## src/rtl/axi_pkg.sv

```systemverilog
`default_nettype none
// +--------------------------------------------------------------------------+
// | axi_pkg: shared AXI read-channel constants and arbiter state encoding.    |
// | Revision: 1.0                                                             |
// +--------------------------------------------------------------------------+
package axi_pkg;

    localparam logic [2:0] AXI_SIZE_4B    = 3'b010;
    localparam logic [1:0] AXI_BURST_INCR = 2'b01;

    localparam logic [3:0] ID_ICACHE = 4'd0;
    localparam logic [3:0] ID_DCACHE = 4'd1;

    typedef enum logic [1:0] {
        IDLE = 2'd0,
        AR   = 2'd1,
        R    = 2'd2
    } arb_state_t;

endpackage
`default_nettype wire

```

## src/rtl/rd_arb_pick.sv

```systemverilog
`default_nettype none
// +--------------------------------------------------------------------------+
// | rd_arb_pick: dcache-priority winner select with icache starvation guard.  |
// | Revision: 1.0                                                             |
// +--------------------------------------------------------------------------+
module rd_arb_pick #(
    parameter int STARVE_MAX = 4,
    parameter int CNT_W      = 3
) (
    input  logic             i_arvalid,
    input  logic             d_arvalid,
    input  logic [CNT_W-1:0] starve_cnt,
    output logic             pick_valid,
    output logic             pick_dcache
);

    localparam logic [CNT_W-1:0] c_starve_max = CNT_W'(STARVE_MAX);

    always_comb begin
        pick_valid  = i_arvalid | d_arvalid;
        // dcache keeps priority until icache has watched STARVE_MAX dcache grants
        pick_dcache = d_arvalid & ~(i_arvalid & (starve_cnt == c_starve_max));
    end

endmodule
`default_nettype wire

```

## src/rtl/axi_rd_arbiter.sv

```systemverilog
`default_nettype none
// +--------------------------------------------------------------------------+
// | axi_rd_arbiter: shares one AXI AR/R channel between icache and dcache.    |
// | Revision: 1.0                                                             |
// +--------------------------------------------------------------------------+
module axi_rd_arbiter
    import axi_pkg::*;
#(
    parameter int ADDR_W     = 32,
    parameter int DATA_W     = 32,
    parameter int STARVE_MAX = 4
) (
    input  logic              clk,
    input  logic              rst,
    // icache
    input  logic              i_arvalid,
    input  logic [ADDR_W-1:0] i_araddr,
    input  logic [7:0]        i_arlen,
    output logic              i_arready,
    output logic              i_rvalid,
    output logic [DATA_W-1:0] i_rdata,
    output logic              i_rlast,
    input  logic              i_rready,
    // dcache
    input  logic              d_arvalid,
    input  logic [ADDR_W-1:0] d_araddr,
    input  logic [7:0]        d_arlen,
    output logic              d_arready,
    output logic              d_rvalid,
    output logic [DATA_W-1:0] d_rdata,
    output logic              d_rlast,
    input  logic              d_rready,
    // master
    output logic              m_arvalid,
    output logic [ADDR_W-1:0] m_araddr,
    output logic [7:0]        m_arlen,
    output logic [3:0]        m_arid,
    output logic [2:0]        m_arsize,
    output logic [1:0]        m_arburst,
    input  logic              m_arready,
    input  logic              m_rvalid,
    input  logic [DATA_W-1:0] m_rdata,
    input  logic              m_rlast,
    output logic              m_rready,
    // status
    output logic              busy,
    output logic              len_err
);

    localparam int               CNT_W        = $clog2(STARVE_MAX + 1);
    localparam logic [CNT_W-1:0] c_starve_max = CNT_W'(STARVE_MAX);

    arb_state_t        r_state;
    arb_state_t        w_state_nxt;
    logic              r_grant_d;
    logic [ADDR_W-1:0] r_addr;
    logic [7:0]        r_len;
    logic [CNT_W-1:0]  r_starve_cnt;
    logic [7:0]        r_beat_cnt;
    logic              r_len_err;

    logic              w_pick_valid;
    logic              w_pick_d;
    logic              w_r_hs;

    rd_arb_pick #(
        .STARVE_MAX (STARVE_MAX),
        .CNT_W      (CNT_W)
    ) u_pick (
        .i_arvalid   (i_arvalid),
        .d_arvalid   (d_arvalid),
        .starve_cnt  (r_starve_cnt),
        .pick_valid  (w_pick_valid),
        .pick_dcache (w_pick_d)
    );

    assign w_r_hs    = (r_state == R) & m_rvalid & m_rready;
    assign busy      = (r_state != IDLE);
    assign len_err   = r_len_err;
    assign m_araddr  = r_addr;
    assign m_arlen   = r_len;
    assign m_arid    = r_grant_d ? ID_DCACHE : ID_ICACHE;
    assign m_arsize  = AXI_SIZE_4B;
    assign m_arburst = AXI_BURST_INCR;
    assign i_rdata   = m_rdata;
    assign d_rdata   = m_rdata;

    always_ff @(posedge clk or posedge rst) begin
        if (rst) begin
            r_state <= IDLE;
        end else begin
            r_state <= w_state_nxt;
        end
    end

    always_comb begin
        w_state_nxt = r_state;
        m_arvalid   = 1'b0;
        m_rready    = 1'b0;
        i_arready   = 1'b0;
        d_arready   = 1'b0;
        i_rvalid    = 1'b0;
        d_rvalid    = 1'b0;
        i_rlast     = 1'b0;
        d_rlast     = 1'b0;
        case (r_state)
            IDLE: begin
                if (w_pick_valid) begin
                    w_state_nxt = AR;
                end
            end
            AR: begin
                m_arvalid = 1'b1;
                if (r_grant_d) begin
                    d_arready = m_arready;
                end else begin
                    i_arready = m_arready;
                end
                if (m_arready) begin
                    w_state_nxt = R;
                end
            end
            R: begin
                if (r_grant_d) begin
                    m_rready = d_rready;
                    d_rvalid = m_rvalid;
                    d_rlast  = m_rlast;
                end else begin
                    m_rready = i_rready;
                    i_rvalid = m_rvalid;
                    i_rlast  = m_rlast;
                end
                if (w_r_hs && m_rlast) begin
                    w_state_nxt = IDLE;
                end
            end
            default: begin
                w_state_nxt = IDLE;
            end
        endcase
    end

    always_ff @(posedge clk or posedge rst) begin
        if (rst) begin
            r_grant_d    <= 1'b0;
            r_addr       <= '0;
            r_len        <= '0;
            r_starve_cnt <= '0;
            r_beat_cnt   <= '0;
            r_len_err    <= 1'b0;
        end else begin
            if (r_state == IDLE) begin
                if (w_pick_valid) begin
                    r_grant_d <= w_pick_d;
                    r_addr    <= w_pick_d ? d_araddr : i_araddr;
                    r_len     <= w_pick_d ? d_arlen  : i_arlen;
                end
                if (!i_arvalid || (w_pick_valid && !w_pick_d)) begin
                    r_starve_cnt <= '0;
                end else if (w_pick_d && (r_starve_cnt != c_starve_max)) begin
                    r_starve_cnt <= r_starve_cnt + CNT_W'(1);
                end
            end
            if ((r_state == AR) && m_arready) begin
                r_beat_cnt <= '0;
            end
            if (w_r_hs) begin
                r_beat_cnt <= r_beat_cnt + 8'd1;
                // rlast must coincide exactly with the beat numbered arlen
                if (m_rlast != (r_beat_cnt == r_len)) begin
                    r_len_err <= 1'b1;
                end
                if (m_rlast) begin
                    r_grant_d <= 1'b0;
                end
            end
        end
    end

endmodule
`default_nettype wire

```

## config.mk

```make
export PLATFORM = asap7
export DESIGN_NAME = axi_rd_arbiter
export DESIGN_NICKNAME = d
export VERILOG_FILES = /design/src/rtl/axi_pkg.sv /design/src/rtl/rd_arb_pick.sv /design/src/rtl/axi_rd_arbiter.sv
export SDC_FILE = /design/constraint.sdc
export NUM_CORES = 1
export LEC_CHECK = 0
export BUFFER_PORTS_ARGS = -buffer_cell BUFx2_ASAP7_75t_R
export CAP_MARGIN = 20
export CORE_MARGIN = 1
export CORE_UTILIZATION = 42
export CORNER = BC
export DETAILED_ROUTE_END_ITERATION = 8
export GPL_ROUTABILITY_DRIVEN = 0
export PLACE_DENSITY = 0.85
export SETUP_SLACK_MARGIN = 2.0
export SYNTH_ARGS = -nofsm -noshare
export SYNTH_HDL_FRONTEND = slang
export SYNTH_SLANG_ARGS = --single-unit
```

## constraint.sdc

```tcl
# times in ps, capacitances in fF
create_clock -name clk -period 180 [get_ports clk]
set_input_delay 36 -clock clk [delete_from_list [all_inputs] [get_ports clk]]
set_output_delay 36 -clock clk [all_outputs]
set_load 2 [all_outputs]
```

[Word level (Yosys, flattened, before mapping)]
Cells that the tools add are included.
Operators by class
  multiplexer cells: 30
  eq/ne operators: 9
  reduce and logical (&&, ||, !) cells: 15
  bitwise operators: 6
  $add $sub $neg: 2
Operators with widths (count)
  $mux 32: 1
  $mux 8: 3
  $mux 1: 20
  $add 8x1->8 const B: 1
  $eq 8x8->1: 1
  $mux 2: 3
  $mux 3: 2
  $pmux 2 s3: 1
  $reduce_and 2->1: 3
  $reduce_bool 2->1: 3
  $and 1x1->1: 4
  $logic_and 1x1->1: 4
  $ne 2x2->1 const B: 2
  $add 3x1->3 const B: 1
  $eq 3x3->1 const B: 1
  $ne 3x3->1 const B: 1
  $reduce_and 3->1: 1
  $eq 2x1->1 const B: 1
  $eq 2x2->1 const B: 1
  $logic_not 1->1: 2
  $logic_not 2->1: 1
  $ne 2x1->1 const B: 1
  $logic_or 1x1->1: 1
  $ne 1x1->1: 1
  2 further kinds: 2
Word-level totals
  output and inout bits: 123
  word-level logic and storage cells: 69
  input port bits: 121
  register bits: 55

[Logic depth before layout (Yosys ltp)]
  word-level depth: 9
  gate-level depth with buffers: 7
  gate-level depth less buffers: 5

[Modules after synthesis]
From an unflattened synthesis, not the netlist that was laid out.
Second synthesis, totals
  cells, all modules: 448
  area, all modules: 52.925 µm²
By module, submodules not included
  axi_rd_arbiter: cells each 444, instances 1, area each 52.561 µm²
  rd_arb_pick: cells each 4, instances 1, area each 0.364 µm²

[Worst setup path after synthesis]
No wires, ideal clock.
  kind: reg-to-reg
  start point: register r_state[0]
  end point: register r_beat_cnt[5]
  setup slack: -12.6 ps
  period minus slack after synthesis: 192.6 ps
  path buffers: 0
  arrival: 177.9 ps
  cell stages (with the launch flop): 6
  required time: 165.4 ps
  path through: DFFASRHQNx1 -> INVx4 -> OR3x2 -> OR4x2 -> XOR2x2 -> AND2x2
On the way
  longest elaborated chain between the ends: 4
Ends and longest elaborated chain
  from (decl): RTL line axi_rd_arbiter.sv:53  | arb_state_t r_state;
  from (signal assigned): RTL line axi_rd_arbiter.sv:92  | r_state <= w_state_nxt;
  $eq 2x2->1: RTL line axi_rd_arbiter.sv:77, axi_rd_arbiter.sv:106
  $and 1x1->1 or $mux 1 (tied branches): RTL line axi_rd_arbiter.sv:77, axi_rd_arbiter.sv:106
  $and 1x1->1: RTL line axi_rd_arbiter.sv:77  | assign w_r_hs = (r_state == R) & m_rvalid & m_rready;
  $mux 8 or $reduce_bool 2->1 (tied branches)
  to (signal assigned): RTL line axi_rd_arbiter.sv:168  | r_beat_cnt <= r_beat_cnt + 8'd1;
  to (decl): RTL line axi_rd_arbiter.sv:59  | logic [7:0] r_beat_cnt;
Several ways; a longest one is shown, not always the timed one.
A chain may end at the register's enable or synchronous reset.

[Worst setup path after layout]
  start point: register r_state[0]
  end point: output port i_rvalid
On the way
  longest elaborated chain between the ends: 2
Ends and longest elaborated chain
  $eq 2x2->1: RTL line axi_rd_arbiter.sv:106  | case (r_state)
  $mux 1: RTL line axi_rd_arbiter.sv:106
  to (decl): RTL line axi_rd_arbiter.sv:20  | output logic i_rvalid,
No other way between the ends.

==> results.md <==
- First-pass GRT wire length: a little under 2 mm
- CTS root buf: BUFx4
- Die Width: roughly 13 µm
- Startpoint types: register
- Worst-path cell chain: INVx4, OR3x2, BUFx6f, BUFx6f, NOR2x2, BUFx3
- Status: finished, violations left
- Switch share: 38.08%
- Number of global-route vias before repair: about 4200
- Failing checks: negative setup slack
- Hold slack: ~6.7 ps
- Pint: 1.782 mW
- Leakage: between 30 and 40 nW
- RSZ-0062 raised after global routing: true
- DR iter-0 viols: 50
- Largest net degree at the start of global routing: 56
- CP most frequent cell: BUFx6f
- Synth warnings: 1
- Post-DP HPWL: 898.9 µm
- Cell taking the most area after synthesis: DFFASRHQNx1
- Core area: 123.7 µm²
- Via density: roughly 6.0
- Critical path's slowest cell: DFFASRHQNx1
- Post-synthesis cell area: between 50 and 60 µm²
- Crit share post-route: 119.2%
- Fraction of layout cells with a size suffix above 1: 49.36%
- GR Util All Layers: 8.451%
- Average size of a mapped cell: between 0.1 and 0.15 µm²
- Critical Path Fanout Max: 3
- Total Wirelength: 1.233 mm
- Post-CTS Hold Buffers: 0
- CTS tree: built
- Layout Nets: around 750
- Pwr Density: between 40000 and 50000 nW/µm²
- Fin crit period: approximately 210 ps
- CTS sink count: 55
- Seq/Total Area, Yosys: 39.27%
- Clk pin slew, worst setup/hold paths: approximately 21 ps
- Slew margin rel.: between 70% and 80%
- Clk buf depth: 2
- Fmax: 4662 MHz
- Full die area: 175.4 µm²
- Crit Path Category: register to output pin
- Worst slew pin tran: slightly above 90 ps
- Post-synth cell types: 33
- Port Buffer Count: 139
- Syn-to-layout area delta: 33.89%
- Switch Pwr: 1.096 mW
- Post-synth top area share: between 30% and 40%
- Slew Viols, Final: 0
- Wire per inst: approximately 1.7 µm
- Arr. time, crit path: around 180 ps
- Latest clock arrival within the worst-skew pair: 44 ps
- Clock buffer count from CTS: 5
- Max Cap Viol: 0
- VDD IR-drop max: 15.05 mV
- Final Hold Vio Count: 0
- Antenna diodes: 0
- Total number of vias: around 4300
- Placed cell count: between 600 and 700
- ANT nets after route: 0
- Grt total ovfl: 0
- H-Tree Depth: 2
- Peak per-stage delay on the critical path: approximately 55 ps
- Comb pwr share: approximately 60%
- Sequential fraction of design power: about a third
- Clock power frac: under 10%
- Crit path buf inv count: 4
- CP delay by family, top: flip-flops
- Rows: between 40 and 50
- Hold WC Path Type: input pin to asynchronous set/reset pin
- Synthesized flop and latch total: 55
- Die H: 13.24 µm
- Worst Path Required: 144 ps
- Drt drc: 0
- Worst setup margin: -34.49 ps
- Critical path endpoint category: output pin
- Starting Density: between 40 and 50%
- Synth top area cells: DFFASRHQNx1 39%, BUFx2 12%, AOI21x1 9.2%
- Post-Synthesis Cells: around 440
- Clock Skew: roughly 3.3 ps
- Number of I/O pins: about 240
- Final cell count without fillers: 706
- # setup viols final: 54
- TritonRoute pass-1 iters: 3
## cells in the mapped netlist, drive strengths merged
cell	count
BUF	91
OAI21	2
AOI211	1
OA31	1
AND2	9
XNOR2	1
OR3	4
AND4	3
OR5	1
TIELO	1
DFFASRHQN	55
AOI21	42
OR4	2
NAND2	43
XOR2	9
AND3	5
OR2	5
NOR3	1
TIEHI	1
AO21	16
AO32	1
OA21	3
NOR2	6
OA211	42
INV	97
## area by class of cell
class                      count  area (µm²)
clock buffer                   6      0.5832
fill                         615       52.66
inverter                      97       4.345
multi-input combinational    197       22.16
sequential                    55       20.85
tap                           82       2.391
tie                           63       2.756
timing repair buffer         206       17.99
## routing by layer
layer | vias to the layer above | track usage [%] | share of wire (%) | wire (µm)
M7 | - | 0 | 0 | 0
M5 | 27 | 3.636 | 6.7 | 83
M1 | 1613 | - | - | -
M3 | 283 | 17.29 | 48 | 595
M6 | 0 | 0.4234 | 0.41 | 5
M4 | 142 | 3.081 | 9.6 | 118
M2 | 2187 | 17.27 | 35 | 430
## timing repair
action / CTS / global route
gates cloned: 7 / 2
setup buffers: 14 / 10
endpoints found under the setup margin: 46 / 57
pin swaps: 36 / 15
gates resized for setup: 38 / 15
## path summary, 6_finish.rpt
path | from | end | slack (ps) | depth (start not counted)
min in group clk | m_arready | r_state[0] | 12 | 3
worst min-delay path | rst | m_araddr[3] | 7 | 3
worst max register to register | r_state[1] | m_arlen[1] | -19 | 9
worst min register to register | m_araddr[25] | m_araddr[25] | 39 | 1
max in group asynchronous | rst | m_araddr[22] | 140 | 3
worst max-delay path | r_state[0] | i_rvalid | -34 | 6
## logic make-up after synthesis
logic type / after synthesis / share of synthesized area (%)
flops: 55 / 39.27
xor+xnor: 10 / 3.021
simple gates: 79 / 13.51
other cells: 2 / 0.1648
compound gates: 108 / 23.13
buf+inv: 188 / 20.90
## flip-flops by register name (all words and copies together) (netlist names)
| name | count |
|---|---|
| r_state | 2 |
| r_beat_cnt | 8 |
| m_arlen | 8 |
| r_grant_d | 1 |
| m_araddr | 32 |
| r_starve_cnt | 3 |
| len_err | 1 |
## power groups by stage
stage | Combinational [mW] | Sequential [mW] | Clock [mW]
floorplan | 1.01 | 0.958 | 0
global placement | 1.42 | 0.946 | 0
detailed placement | 1.44 | 0.949 | 0
CTS | 1.65 | 0.932 | 0.213
global route | 1.81 | 0.947 | 0.226
finish | 1.74 | 0.930 | 0.209
## cell usage in the layout (no fill, tap or decap), types with 4 or more instances in the layout
cell type    synthesis  routed
AO21x1              14      14
INVx1               94      93
AND2x2               9       8
BUFx4                0       5
NAND2x2              1      14
TIEHIx1              1      57
AOI21x1             42      42
OA211x2             42      42
AND3x1               5       4
OR2x2                5       5
DFFASRHQNx1         55      55
BUFx2               85     133
BUFx3                5      44
TIELOx1              1       6
XOR2x2               9       9
BUFx6f               1      27
NAND2x1             42      29
## worst register-to-register path: stages, from the launching register on
cell         delay, ps
DFFASRHQNx1         48
BUFx3               20
BUFx6f              13
NAND2x2              9
INVx2                7
OA21x2              19
BUFx6f              17
BUFx6f              13
OA211x2             31
AOI21x1             10
## stage by stage
step / utilization, % / worst slack [ps] / power (mW) / instance area, µm² / TNS [ps]
2_1_floorplan: - / -12.48 / 1.964 / 57.56 / -148.5
3_3_place_gp: 53.40 / -1.272 / 2.369 / 66.08 / -1.272
3_5_place_dp: 53.40 / -2.959 / 2.390 / 66.08 / -2.959
4_1_cts: 56.36 / -34.42 / 2.796 / 69.74 / -792.8
5_1_grt: 57.44 / -40.62 / 2.985 / 71.08 / -1140
6_report: 57.44 / -34.49 / 2.878 / 71.08 / -867.1
(Power assumes the default switching activity.)
